File: src/rtl/lock_access_ctrl.sv
// Keypad combination lock controller.
// Accepts three keypad digits through a valid/ready handshake and compares
// them against CODE0..CODE2. A match opens the lock for OPEN_CYCLES cycles.
// MAX_FAIL consecutive wrong entries enter a LOCKOUT of LOCKOUT_CYCLES cycles.
// A partial entry is aborted by cancel or by ENTRY_TIMEOUT idle cycles.
//
// Ports:
//   clk           in   clock, rising edge
//   reset         in   asynchronous, active-high reset
//   digit[2:0]    in   keypad digit
//   digit_valid   in   digit offered
//   digit_ready   out  controller accepts a digit (IDLE/GOT1/GOT2, from state)
//   cancel        in   abort current entry (effective in GOT1/GOT2 only)
//   unlock        out  lock open (state == OPEN)
//   fail_pulse    out  one-cycle pulse per wrong 3-digit entry
//   alarm_pulse   out  one-cycle pulse on lockout entry
//   timeout_pulse out  one-cycle pulse on entry timeout
//   locked_out    out  lockout active (state == LOCKOUT)
//   fail_count    out  consecutive failures so far
//   state[2:0]    out  current FSM state
module lock_access_ctrl #(
    parameter logic [2:0]  CODE0          = 3'b011,
    parameter logic [2:0]  CODE1          = 3'b111,
    parameter logic [2:0]  CODE2          = 3'b101,
    parameter int unsigned MAX_FAIL       = 3,
    parameter int unsigned OPEN_CYCLES    = 8,
    parameter int unsigned LOCKOUT_CYCLES = 16,
    parameter int unsigned ENTRY_TIMEOUT  = 32
) (
    input  logic       clk,
    input  logic       reset,
    input  logic [2:0] digit,
    input  logic       digit_valid,
    output logic       digit_ready,
    input  logic       cancel,
    output logic       unlock,
    output logic       fail_pulse,
    output logic       alarm_pulse,
    output logic       timeout_pulse,
    output logic       locked_out,
    output logic [1:0] fail_count,
    output logic [2:0] state
);

    localparam int unsigned CNT_W   = 8;
    localparam int unsigned FAIL_W  = 2;
    localparam int unsigned DIGIT_W = 3;

    localparam logic [CNT_W-1:0]  OPEN_LOAD    = CNT_W'(OPEN_CYCLES);
    localparam logic [CNT_W-1:0]  LOCK_LOAD    = CNT_W'(LOCKOUT_CYCLES);
    // Timeout fires on the idle edge that would bring the counter to ENTRY_TIMEOUT.
    localparam logic [CNT_W-1:0]  IDLE_LAST    = CNT_W'(ENTRY_TIMEOUT - 1);
    localparam logic [FAIL_W:0]   FAIL_LIMIT   = (FAIL_W + 1)'(MAX_FAIL);
    localparam logic [FAIL_W-1:0] FAIL_SAT     = FAIL_W'(MAX_FAIL);

    typedef enum logic [2:0] {
        IDLE    = 3'd0,
        GOT1    = 3'd1,
        GOT2    = 3'd2,
        OPEN    = 3'd3,
        LOCKOUT = 3'd4
    } state_t;

    state_t               state_q, state_nxt;
    logic [CNT_W-1:0]     timer_q, timer_nxt;
    logic [CNT_W-1:0]     idle_q, idle_nxt;
    logic [FAIL_W-1:0]    fail_q, fail_nxt;
    logic [DIGIT_W-1:0]   d0_q, d0_nxt;
    logic [DIGIT_W-1:0]   d1_q, d1_nxt;
    logic [DIGIT_W-1:0]   d2_q, d2_nxt;
    logic                 fail_p_nxt, alarm_p_nxt, timeout_p_nxt;
    logic                 accept;
    logic [FAIL_W:0]      fail_inc;
    logic                 code_match;

    // Ready is a pure decode of the state register.
    assign digit_ready = (state_q == IDLE) || (state_q == GOT1) || (state_q == GOT2);
    assign accept      = digit_valid && digit_ready;
    assign fail_inc    = {1'b0, fail_q} + (FAIL_W + 1)'(1);
    assign code_match  = (d0_q == CODE0) && (d1_q == CODE1) && (digit == CODE2);

    assign state      = state_q;
    assign fail_count = fail_q;

    // State, counters, stored digits and registered outputs.
    always_ff @(posedge clk or posedge reset) begin
        if (reset) begin
            state_q       <= IDLE;
            timer_q       <= '0;
            idle_q        <= '0;
            fail_q        <= '0;
            d0_q          <= '0;
            d1_q          <= '0;
            d2_q          <= '0;
            unlock        <= 1'b0;
            locked_out    <= 1'b0;
            fail_pulse    <= 1'b0;
            alarm_pulse   <= 1'b0;
            timeout_pulse <= 1'b0;
        end else begin
            state_q       <= state_nxt;
            timer_q       <= timer_nxt;
            idle_q        <= idle_nxt;
            fail_q        <= fail_nxt;
            d0_q          <= d0_nxt;
            d1_q          <= d1_nxt;
            d2_q          <= d2_nxt;
            unlock        <= (state_nxt == OPEN);
            locked_out    <= (state_nxt == LOCKOUT);
            fail_pulse    <= fail_p_nxt;
            alarm_pulse   <= alarm_p_nxt;
            timeout_pulse <= timeout_p_nxt;
        end
    end

    // Next-state logic. Priority inside an entry: cancel, then digit, then timeout.
    always_comb begin
        state_nxt     = state_q;
        timer_nxt     = timer_q;
        idle_nxt      = idle_q;
        fail_nxt      = fail_q;
        d0_nxt        = d0_q;
        d1_nxt        = d1_q;
        d2_nxt        = d2_q;
        fail_p_nxt    = 1'b0;
        alarm_p_nxt   = 1'b0;
        timeout_p_nxt = 1'b0;

        case (state_q)
            IDLE: begin
                idle_nxt = '0;
                if (accept) begin
                    d0_nxt    = digit;
                    state_nxt = GOT1;
                end
            end

            GOT1: begin
                if (cancel) begin
                    // A digit handshaking alongside cancel is dropped.
                    idle_nxt  = '0;
                    state_nxt = IDLE;
                end else if (accept) begin
                    d1_nxt    = digit;
                    idle_nxt  = '0;
                    state_nxt = GOT2;
                end else if (idle_q >= IDLE_LAST) begin
                    idle_nxt      = '0;
                    timeout_p_nxt = 1'b1;
                    state_nxt     = IDLE;
                end else begin
                    idle_nxt = idle_q + CNT_W'(1);
                end
            end

            GOT2: begin
                if (cancel) begin
                    idle_nxt  = '0;
                    state_nxt = IDLE;
                end else if (accept) begin
                    d2_nxt   = digit;
                    idle_nxt = '0;
                    if (code_match) begin
                        fail_nxt  = '0;
                        timer_nxt = OPEN_LOAD;
                        state_nxt = OPEN;
                    end else if (fail_inc >= FAIL_LIMIT) begin
                        fail_nxt    = FAIL_SAT;
                        fail_p_nxt  = 1'b1;
                        alarm_p_nxt = 1'b1;
                        timer_nxt   = LOCK_LOAD;
                        state_nxt   = LOCKOUT;
                    end else begin
                        fail_nxt   = fail_inc[FAIL_W-1:0];
                        fail_p_nxt = 1'b1;
                        state_nxt  = IDLE;
                    end
                end else if (idle_q >= IDLE_LAST) begin
                    idle_nxt      = '0;
                    timeout_p_nxt = 1'b1;
                    state_nxt     = IDLE;
                end else begin
                    idle_nxt = idle_q + CNT_W'(1);
                end
            end

            OPEN: begin
                // Loaded with the duration on entry; the cycle showing 1 is the last.
                if (timer_q <= CNT_W'(1)) begin
                    timer_nxt = '0;
                    state_nxt = IDLE;
                end else begin
                    timer_nxt = timer_q - CNT_W'(1);
                end
            end

            LOCKOUT: begin
                if (timer_q <= CNT_W'(1)) begin
                    timer_nxt = '0;
                    fail_nxt  = '0;
                    state_nxt = IDLE;
                end else begin
                    timer_nxt = timer_q - CNT_W'(1);
                end
            end

            default: begin
                state_nxt = IDLE;
            end
        endcase
    end

endmodule

File: config.mk
export PLATFORM = ihp-sg13g2
export DESIGN_NAME = lock_access_ctrl
export DESIGN_NICKNAME = d
export VERILOG_FILES = /design/src/rtl/lock_access_ctrl.sv
export SDC_FILE = /design/constraint.sdc
export NUM_CORES = 1
export LEC_CHECK = 0
export ABC_AREA = 1
export CORE_MARGIN = 30
export CORE_UTILIZATION = 40
export CTS_CLUSTER_SIZE = 6
export DETAILED_ROUTE_END_ITERATION = 10
export DONT_BUFFER_PORTS = 1
export RECOVER_POWER = 50
export SETUP_SLACK_MARGIN = 0.4
export SLEW_MARGIN = 20
export SYNTH_ARGS = -nofsm -noshare
export SYNTH_HDL_FRONTEND = slang
export SYNTH_SLANG_ARGS = --single-unit
File: constraint.sdc
create_clock -name clk -period 1.41 [get_ports clk]
set_clock_uncertainty 0.2 [all_clocks]
set_input_delay 0.0705 -clock clk [delete_from_list [all_inputs] [get_ports clk]]
set_output_delay 0.0705 -clock clk [all_outputs]
set_load 0.05 [all_outputs]
==> results.txt, run 1 <==
- Status: completed
* F_max: ~790 MHz
* Number of max-fanout violations in the final report: 0
- R2r setup slk: around 0.14 ns
* Data arrival time of the critical path: ~1.2 ns
* Port-buffer cells: 0
- Worst-path clk slew: roughly 0.060 ns
- Post-synthesis cell type count: 24
- For hold timing, the worst endpoint is state[1].
* Reg-to-reg critical path endpoint: idle_q[1]
* Leak pwr: roughly 230 nW
- Total DRC errors in the routed layout: 0
- The clock passes through at most 2 buffers.
- The cell sitting at the root of the clock tree is a sg13g2_buf_4.
- Among all cell types in the netlist, the one instantiated most often is sg13g2_nand2_1.
* Power density cells: 844 mW/mm²
- Fill cells in the final layout number a little over 400.
- Top cells by instance count after synthesis: sg13g2_nand2_1, sg13g2_dfrbpq_1, sg13g2_nor2_1
* Count of pins on the block boundary: 18
* Total routed wire length on the Metal2 layer: approximately 3000 µm
- Max IR drop VDD: approximately 8900 µV
- Once the floorplan was initialized, standard cells occupied between 40% and 50% of the core.
- TritonCTS created 5 clock buffers.
- CORE AREA: between 0.006 and 0.007 mm²
* Layout overhead on the synthesized area: 28.4%
- Summed over all nets, wire length on Metal3 after detailed routing comes to ~2400 µm.
- Number of nets in the layout: 269
- Sequential standard cell area: between 0.001 and 0.0015 mm²
- DR WL/cell: 21.3 µm
- Number of antenna cells inserted: 0
* Die Ht: between 100 and 150 µm
- Min-delay worst type: primary input to register
- Once detail routing completed, the nets flagged for antenna violations numbered 0.
- The final route contains around 1400 vias.
- Entering global routing, the biggest net connects 9 pins.
* Post-synthesis register bit count: 28
- Synthesis produced a netlist whose cell count is 200.
- GRT Total Usage: 3.54%
- Post-route clock period utilization: about nine tenths
- Startpoint types: register
- In this run the mean area of a mapped cell was between 10 and 15 µm².
* Share of post-route cells with drive strength above 1: between 30% and 40%
- Pre-CTS WS: about 0.20 ns
* Required time at the worst-slack endpoint: about 1.3 ns
- Summed over all nets, the half-perimeter wirelength after detailed placement is ~3500 µm.
* Fin crit period: 1.27 ns
- STA classifies the critical path endpoint as a register.
* DR iter-0 viols: 74
* Register area share after synthesis: approximately 50%
- GPL Wtd Cong: between 0.4 and 0.5
- The number of global-route vias before repair came to around 1400.
- Setup total negative slack: 0 ns
- YS warnings: 1
* Total count of max-transition violations in the final report: 0
* Clock latency on the worst-skew pair: approximately 0.20 ns
- Syn_nets: between 200 and 250
- Drt pass-1 iters: 4
- For this block, the routed nets add up to roughly 5600 µm of wire.
* Setup ws final: roughly 0.14 ns
- Die span in x: 144 µm
- Leading register cell type out of synthesis: sg13g2_dfrbpq_1
- The biggest area contributor in the post-synthesis netlist is sg13g2_dfrbpq_1.
- Max-cap violations in this run came to 0.
- Global routing finished with a remaining overflow of 0.
* Hold Fails Final Rpt: 0
- Final setup fails: 0
- The floorplan step defined a die boundary enclosing a little over 0.02 mm².
- The design draws around 3.0 mW.
- CTS built an H-tree with a depth of 2.
- Rel. slew slack: 88.2%
- In the final layout, the multi-input gates occupy around 0.0014 mm².
- For this design, the sink count on the clock tree is 28.
- Netlist Area Pre-Place: roughly 0.0028 mm²
- Wire segments on Metal4 add up to 178 µm in the final route.
- Tap insertion was completed with 0 tapcells.
* Start of the worst register-to-register path: state[1]
- The startpoint identified for the worst hold timing path is digit_valid.
* Standard-cell rows: 22
- Along the worst path, the maximum fanout reaches 7.
- TritonCTS built the clock tree.
* Transition time at the pin with the least slew margin: 0.297 ns
* Type of the worst setup path: register to register
* Reg2reg path depth: 8
- Area share of the largest cell type after synthesis: between 40% and 50%
* Worst Hold Depth: 4
* First-pass GRT wire length: slightly below 8000 µm
* Number of antenna violations at the first check in global routing: 0
* Number of vias per cell after detailed routing: between 5 and 6
* RSZ-0062 raised after global routing: true
- Ranked by total cell area, the synthesized netlist is headed by sg13g2_dfrbpq_1, sg13g2_nand2_1, sg13g2_nor2_1.
[layer usage]
metal,share of wire [%],track usage (%),vias up
Metal5,0.14,0,-
Metal4,3.2,0,2
Metal2,54,8.74,617
Metal3,42,5.75,37
Metal1,-,-,772
[flip-flops by register name, indices dropped and copies added, names as in the netlist]
| register | cells |
|---|---|
| timer_q | 8 |
| idle_q | 5 |
| d0_q | 3 |
| d1_q | 3 |
| fail_count | 2 |
| state | 2 |
| alarm_pulse | 1 |
| fail_pulse | 1 |
| locked_out | 1 |
| timeout_pulse | 1 |
| unlock | 1 |
[stage by stage]
stage               instance area (µm²)  utilization, %  hold slack, ns  instances
finish                             3590            52.0          0.0103        261
global route                       3590            52.0         0.00883        261
global placement                   2900            42.0         -0.0226        210
CTS                                3300            47.7          -0.125        242
detailed placement                 2900            42.0         -0.0184        210
floorplan                          2840               -         -0.0312        200
[placed cells by master (no fill, tap or decap), types with 2 or more instances in the layout]
cell                   n
sg13g2_o21ai_1         5
sg13g2_inv_1          16
sg13g2_nor2_1         13
sg13g2_buf_2           7
sg13g2_nor3_2          8
sg13g2_dfrbpq_1       19
sg13g2_nor2b_2         5
sg13g2_nand3_1         7
sg13g2_inv_4           3
sg13g2_inv_2           4
sg13g2_buf_1          38
sg13g2_a21oi_2         4
sg13g2_nor2b_1         4
sg13g2_nor3_1          2
sg13g2_buf_4           8
sg13g2_and2_2          2
sg13g2_nor2_2         10
sg13g2_dlygate4sd3_1   6
sg13g2_buf_8           4
sg13g2_a21oi_1         9
sg13g2_dfrbpq_2        9
sg13g2_xnor2_1         2
sg13g2_nand2_1        51
sg13g2_nand2_2        16
sg13g2_nand2b_1        3
[worst max-delay path, cell delays in order, from the launching register on]
cell,delay (ns)
sg13g2_dfrbpq_2,0.24
sg13g2_nand2_2,0.07
sg13g2_buf_1,0.08
sg13g2_nand2_2,0.06
sg13g2_nor2b_2,0.07
sg13g2_nor3_2,0.17
sg13g2_a21oi_2,0.12
sg13g2_buf_1,0.09
sg13g2_nor2_1,0.04
[how the worst max path moves through the flow]
| stage | start | endpoint | slack (ns) | cells after the start |
|---|---|---|---|---|
| after floorplan | state[1] | fail_count[0] | 0.24 | 8 |
| after global placement | state[1] | fail_count[0] | 0.19 | 8 |
| after detailed placement | state[1] | timer_q[6] | 0.20 | 7 |
| after CTS | state[1] | timer_q[7] | 0.22 | 7 |
| after global routing | state[1] | idle_q[1] | 0.08 | 8 |
| final | state[1] | idle_q[1] | 0.14 | 8 |
[timing repair]
action,4_1_cts,5_1_grt
gates resized for setup,20,23
setup buffers,21,18
pin swaps,9,12
cloned,0,0
endpoints found under the setup margin,31,30
hold buffers,5,1
hold endpoints to repair,18,4
[area by class of cell]
class | instances | share of cell area, %
inverters | 24 | 4.65
repair buffers | 57 | 15.8
multi-input cells | 146 | 38.6
clock buffers | 6 | 2.22
flip-flops and latches | 28 | 38.7
[cell families (layout without fill, tap and decap cells)]
group	after synthesis	in the layout	synth area share [%]
AND/OR/NAND/NOR	125	125	37.6
XOR/XNOR	3	3	1.56
AO/OA/AOI/OAI	18	18	5.84
flip-flops	28	28	49.1
buffers and inverters	26	87	5.97
[power breakdown]
part           internal, mW  switching, mW  total (mW)
Sequential             1.42          0.175        1.59
Clock                 0.139          0.168       0.308
Combinational         0.494          0.636        1.13
Total                  2.05          0.979        3.03
Power figures use the tool's default switching activity.
==> run 2, diff against run 1 <==
--- a/config.mk
+++ b/config.mk
@@ -6,11 +6,14 @@
 export NUM_CORES = 1
 export LEC_CHECK = 0
 export ABC_AREA = 1
+export CELL_PAD_IN_SITES_DETAIL_PLACEMENT = 0
+export CELL_PAD_IN_SITES_GLOBAL_PLACEMENT = 1
 export CORE_MARGIN = 30
-export CORE_UTILIZATION = 40
+export CORE_UTILIZATION = 47
 export CTS_CLUSTER_SIZE = 6
 export DETAILED_ROUTE_END_ITERATION = 10
 export DONT_BUFFER_PORTS = 1
+export PLACE_DENSITY_LB_ADDON = 0.1
 export RECOVER_POWER = 50
 export SETUP_SLACK_MARGIN = 0.4
 export SLEW_MARGIN = 20
==> constraint.sdc (replaced) <==
create_clock -name clk -period 1.41 [get_ports clk]
set_clock_uncertainty 0.2 [all_clocks]
set_input_delay 0.2115 -clock clk [delete_from_list [all_inputs] [get_ports clk]]
set_output_delay 0.2115 -clock clk [all_outputs]
set_load 0.05 [all_outputs]
==> run 2 against run 1 <==
  * Global-route usage grew 0.10 points
  * Setup slack gained 0.090 ns
  * Clock power grew 6%
  * Critical endpoint is now timer_q[7]
  * Via count shrank 5.4%
  * Power shrank 0.81%
==> results.txt, run 2 (synthesis results as in run 1) <==
* Count of pins on the block boundary: 18
- Delay of the slowest cell on the worst path: around 0.23 ns
- Library cell contributing the largest single delay on the critical path: sg13g2_dfrbpq_2
- Total DRC errors in the routed layout: 0
- Die ar.: about 0.019 mm²
- In the layout the commonest cells are sg13g2_nand2_1, sg13g2_buf_1, sg13g2_nand2_2, sg13g2_dfrbpq_1, sg13g2_inv_1.
- Number of antenna violations at the first check in global routing: 0
- STA puts the critical path data arrival time at 1.07 ns.
* Critical Path End Type: register
- Status: completed
- Setup repair after global routing could not meet its margin everywhere.
- Largest fanout on the critical path: 8
- The area growth from synthesis to layout is 26.0%.
* Via count of the routed design: around 1400
- The analysis attributes to cell leakage a power of 161 nW.
* Most common library cell in the layout ignoring fill and taps: sg13g2_nand2_1
- Share of post-route cells with drive strength above 1: between 30% and 40%
* Required time at the worst-slack endpoint: 1.29 ns
- Port buffering added 0 buffers.
* Die span in x: roughly 140 µm
* Drt pass-1 iters: 4
- The min-delay analysis places its worst path in the category primary input to register.
- The worst path uses a little over four fifths of the clock period.
* Kind of cell with the highest combined delay on the critical path: simple AND/OR/NAND/NOR gates
* F_max: 846 MHz
- Final HPWL DP: 3670 µm
- Once the floorplan was initialized, standard cells occupied 48.2% of the core.
* Deepest clock path buffer count: 2
- The core region is slightly below 0.006 mm².
- Die Ht: ~140 µm
- The number of global-route vias before repair is ~1300.
* TritonCTS buffer count: 5
* Startpoint types: register
- Type of the worst setup path: register to register
- timer_q holds more flip-flops than any other register.
- CTS root buf: sg13g2_buf_4
- GPL Wtd Cong: 0.490
- Counting I/O delays and the setup requirement, the final critical path takes 1.18 ns.
- The number of failing hold endpoints at the final stage is 0.
* R2r setup slk: 0.23 ns
- Once layout is complete, the utilization of the core stands at 60.7%.
- Number of antenna cells inserted: 0
- Power density cells: 853 mW/mm²
* Standard-cell rows: 20
- Across the VDD grid, the largest voltage drop is around 9400 µV.
- Counting stages on the worst path, the most repeated cell is sg13g2_nand2_1.
* Number of nets in the layout: roughly 260
* Transition time at the pin with the least slew margin: roughly 0.27 ns
- DR WL/cell: about 21 µm
* CP bufs+invs: 2
- For this block, wires on Metal2 add up to about 2900 µm.
- The routed design uses 2250 µm of Metal3 wire.
- Reported max-cap violation count: 0
- The signal on the critical path passes through buf_1 -> nor3_2 -> a21oi_1 -> nand2b_1 -> nor2_2 -> buf_8 -> nand2_1 -> nand2_1.
- The number of max-fanout violations in the final report was 0.
- In the routed layout, each cell is associated on average with a via count of 5.40.
- Registers with the highest flip-flop counts: timer_q: 8 flops, idle_q: 5 flops
- Global routing consumed, over all layers together, 3.64% of the routing resources.
* Tapcells: 0
* Rel. slew slack: between 80% and 90%
- In the detailed route, the total length drawn on Metal4 is roughly 90 µm.
- In the final timing run, aggregate negative setup slack is 0 ns.
- The tree built by TritonCTS fans out to 28 sinks.
- TritonCTS built the clock tree.
- DR iter-0 viols: 64
* Fill cell count: approximately 330
* Worst-path clk slew: roughly 0.05 ns
- Summed over all layers, the routed wires come to 5200 µm.
- For the worst-skew pair, the clock arrives at the later sink with an insertion delay of between 0.15 and 0.2 ns.
- Worst hold margin: between 0.09 and 0.1 ns
- Remaining antenna violation count after routing: 0
* H-tree lvl count: 2
* Congestion Overflow GR: 0
* Flip-flop count of the largest register after layout: 8
- Final setup fails: 0
- First-pass GRT wire length: around 8000 µm
- Total count of max-transition violations in the final report: 0
* Pin count of the biggest net entering global routing: 9
[run 2: cell count changes in the layout (fill, tap and decap cells not counted), sizes merged]
cell and change:
buf -11
[run 2: area by class of cell]
class / count / area, µm² / share of cell area [%]
multi-input cells: 146 / 1400 / 39.7
flip-flops and latches: 28 / 1390 / 39.5
repair buffers: 44 / 474 / 13.4
inverters: 24 / 167 / 4.74
clock buffers: 8 / 94.3 / 2.68
[run 2: per-stage QoR]
step	total power [mW]	instance area (µm²)	worst slack [ns]	cells
2_1_floorplan	2.24	2840	0.236	200
3_3_place_gp	2.40	2890	0.169	209
3_5_place_dp	2.42	2890	0.180	209
4_1_cts	2.85	3280	0.229	238
5_1_grt	3.17	3520	0.171	250
6_report	3.00	3520	0.228	250
[run 2: routing by layer]
| metal | part of all wire, % | vias to the layer above | global-route usage [%] |
|---|---|---|---|
| Metal1 | - | 744 | - |
| Metal2 | 55 | 590 | 8.89 |
| Metal3 | 43 | 17 | 5.99 |
| Metal4 | 1.7 | 0 | 0 |
| Metal5 | 0 | - | 0 |
[run 2: worst paths after layout]
check | from | endpoint | depth (start not counted)
worst max register to register | state[1] | timer_q[7] | 8
max in group asynchronous | reset | timer_q[0] | 2
worst max-delay path | state[1] | timer_q[7] | 8
min in group asynchronous | reset | timer_q[2] | 2
worst min-delay path | digit_valid | alarm_pulse | 5
worst min register to register | d0_q[1] | d0_q[1] | 2
[run 2: tightest hold or removal path, delay by kind of cell]
kind          cells  cell delay, ns
simple gates      3            0.13
buf+inv           2            0.11
[run 2: power by group]
part	switching, mW	total (mW)	internal [mW]
clock network	0.169	0.325	0.155
logic	0.629	1.09	0.463
registers	0.171	1.59	1.42
[run 2: timing repair]
item	4_1_cts	5_1_grt
endpoints found under the hold margin	13	0
setup endpoints to repair	34	33
hold buffers	6	0
pin swaps	11	11
setup buffers	15	12
gates resized for setup	16	30
==> run 3, diff against run 2 <==
==> constraint.sdc (replaced) <==
create_clock -name clk -period 1.2 [get_ports clk]
set_clock_uncertainty 0.2 [all_clocks]
set_input_delay 0.18 -clock clk [delete_from_list [all_inputs] [get_ports clk]]
set_output_delay 0.18 -clock clk [all_outputs]
set_load 0.05 [all_outputs]
==> run 3 against run 2 <==
  * The flow now finishes with violations (hold timing, setup timing)
  * Critical path depth unchanged
  * Count of clock-buffer cells in the layout down 2
  * Via count up 4.0%
  * Core utilization up 3.6 points
  * Largest cell class unchanged
  * Sequential share of layout area down 2.1 points
  * Highest routed layer unchanged
  * Sequential power up 15%
  * Cell area up 5.9%
  * Routed wire length up 4.3%
  * Maximum frequency down 4.8%
  * First-iteration DRC count down 31%
==> results.txt, run 3 (synthesis results as in run 1) <==
* Number of antenna cells inserted: 0
- Max IR drop VDD: about 9800 µV
* Tapcells: 0
* Number of vias per cell after detailed routing: 5.38
* Final standard cell area without fillers: around 0.0037 mm²
* Critical Path End Type: register
* Part of the power in the clock network: under 10%
* Hold Fails Final Rpt: 9
- The worst setup path is launched from a register.
- After clock tree synthesis, the clock-pin slew on the worst setup and hold paths is ~0.05 ns.
* F_max: a little over 800 MHz
* Violations in the final reports: hold timing, setup timing
- Internal power comes to around 2.5 mW.
- The detail route stage leaves a number of antenna-violating nets equal to 0.
* Power density cells: approximately 990 mW/mm²
- Largest fanout on the critical path: 5
- The share of total power dissipated in combinational logic is approximately two fifths.
- NetSw: ~1.2 mW
* Congestion Overflow GR: 0
- Pin count of the biggest net entering global routing: 9
- H-tree lvl count: 2
- In this design, the largest share of critical-path delay is due to simple AND/OR/NAND/NOR gates.
- Setup violations remaining at the end of the flow were counted as 8.
- After detailed routing, the average wire length per cell comes to roughly 21 µm.
* Cell Chain, Critical Path: nand2_2 -> nand2_2 -> buf_1 -> nor2b_2 -> nor3_2 -> buf_1 -> inv_2 -> nor3_2
* Die Ht: 137 µm
- The register with the most flip-flops in the layout has 8 of them.
- In this run, the number of DRC markers left after iteration 0 of detailed routing was between 40 and 50.
- Share of post-route cells with drive strength above 1: between 30% and 40%
- The die covers roughly 0.019 mm².
- CTS root buf: sg13g2_buf_4
* CTS Sinks: 28
* CORE AREA: 0.00581 mm²
* GPL Wtd Cong: 0.482
- In the finished design, the share of the clock period the worst path needs comes to 103%.
- In this run the tool buffered the top-level ports with 0 buffer cells.
- Min-delay worst type: primary input to register
- Share of the core filled with cells in the final layout: around 64%
- The run finished, with violations left.
* Type of the worst setup path: register to register
* Fin crit period: ~1.2 ns
* Standard-cell rows: 20
- Summed over all nets, wire length on Metal4 after detailed routing comes to 171 µm.
- The final layout contains around 270 nets.
- Final WL: 5430 µm
- TritonCTS clock tree: done
* Total count of max-transition violations in the final report: 0
- In this run the deepest clock path goes through 2 buffers.
* First-pass GRT wire length: between 8000 and 9000 µm
- Setup ws final: -0.0412 ns
- Total power consumption of the routed design: around 3.7 mW
* Share of total power consumed by net switching: between 30% and 40%
- Max layer used: Metal4
- For the pin with the worst max-slew slack, the measured transition is 0.224 ns.
- Initial core utilization: 48.2%
- After the flow finishes, the layout carries non-filler instances totaling around 260.
* Worst hold margin: -0.0653 ns
* Required time at the worst-slack endpoint: between 1 and 1.5 ns
- Setup total negative slack: -0.110 ns
- After detailed placement, the total cell area comes to between 0.003 and 0.004 mm².
- For this run, the slowest stage of the critical path takes about 0.24 ns.
- Total routed wire length on the Metal2 layer: ~3100 µm
- Die span in x: between 100 and 150 µm
- The number of global-route vias before repair is between 1000 and 1500.
- Rel. slew slack: 91.1%
- Final HPWL DP: between 3000 and 4000 µm
- Clock latency on the worst-skew pair: roughly 0.2 ns
- For this design the static power due to leakage is roughly 150 nW.
- Placed cell count: 220
- Relative to the synthesized area, the layout overhead comes to 33.4%.
- Number of buffers added to fix hold violations after cts: 4
- Registers with the highest flip-flop counts: timer_q: 8 flops, idle_q: 5 flops
- Number of antenna violations at the first check in global routing: 0
* Part of the power in registers: between 40% and 50%
- Most common library cell in the layout ignoring fill and taps: sg13g2_nand2_1
* Metal3 layer wire length in the routed design: about 2100 µm
- Drt pass-1 iters: 4
* Largest reg by FF count: timer_q
- Data arrival time of the critical path: around 1.1 ns
- Setup repair after global routing could not meet its margin everywhere.
- CP bufs+invs: 3
- GRT Total Usage: 3.87%
- Count of pins on the block boundary: 18
- Library cell contributing the largest single delay on the critical path: sg13g2_dfrbpq_2
- Detailed routing inserted a total of about 1400 vias.
- Across the run, the number of max-cap violations was 0.
* Total DRC errors in the routed layout: 0
- Number of max-fanout violations in the final report: 0
* Pre-CTS WS: -0.0236 ns
- The number of clock buffers added by TritonCTS is 5.
* Commonest cells after routing, fill and taps aside: sg13g2_nand2_1, sg13g2_buf_1, sg13g2_nand2_2, sg13g2_inv_1, sg13g2_dfrbpq_1
==> run 3: changes by cell type in the layout (fill, tap and decap cells not counted), sizes merged <==
cell / before / now
buf: 46 / 59
dlygate4sd3: 6 / 4
==> run 3: path summary, 6_finish.rpt <==
kind,cells after the start,endpoint,slack [ns],start
setup / recovery,8,timeout_pulse,-0.04,state[1]
hold / removal,2,d0_q[0],-0.07,digit_valid
setup reg to reg,8,timeout_pulse,-0.04,state[1]
hold reg to reg,2,d0_q[0],0.10,d0_q[0]
max in group asynchronous,2,timer_q[2],0.34,reset
min in group asynchronous,2,idle_q[4],0.19,reset
==> run 3: final cells by class <==
| class | count | area, µm² |
|---|---|---|
| Inverter | 24 | 178 |
| Clock buffer | 6 | 79.8 |
| Fill cell | 308 | 2080 |
| Timing Repair Buffer | 57 | 671 |
| Sequential cell | 28 | 1390 |
| Multi-Input combinational cell | 146 | 1410 |
==> run 3: power groups by stage <==
stage	registers, mW	clock network [mW]	logic (mW)
2_1_floorplan	1.91	0	0.726
3_3_place_gp	1.82	0	1.07
3_5_place_dp	1.83	0	1.08
4_1_cts	1.81	0.368	1.36
5_1_grt	1.85	0.398	1.67
6_report	1.83	0.354	1.51
==> run 3: layer usage <==
metal | track usage [%] | up-vias
Metal5 | 0 | -
Metal3 | 6.22 | 26
Metal2 | 9.48 | 610
Metal4 | 0.142 | 0
Metal1 | - | 769
==> run 3: worst reg2reg max path, stage delays in order (launching register included) <==
cell and delay [ns]:
sg13g2_dfrbpq_2 0.24, sg13g2_nand2_2 0.08, sg13g2_nand2_2 0.07, sg13g2_buf_1 0.09
sg13g2_nor2b_2 0.05, sg13g2_nor3_2 0.16, sg13g2_buf_1 0.12, sg13g2_inv_2 0.03
sg13g2_nor3_2 0.06
==> run 3: repair_timing <==
item                                    in CTS  in global routing
endpoints found under the setup margin      39                 39
gates resized for setup                     34                 35
setup buffers                               16                 15
pin swaps                                   10                 17
hold endpoints to repair                    15                  9
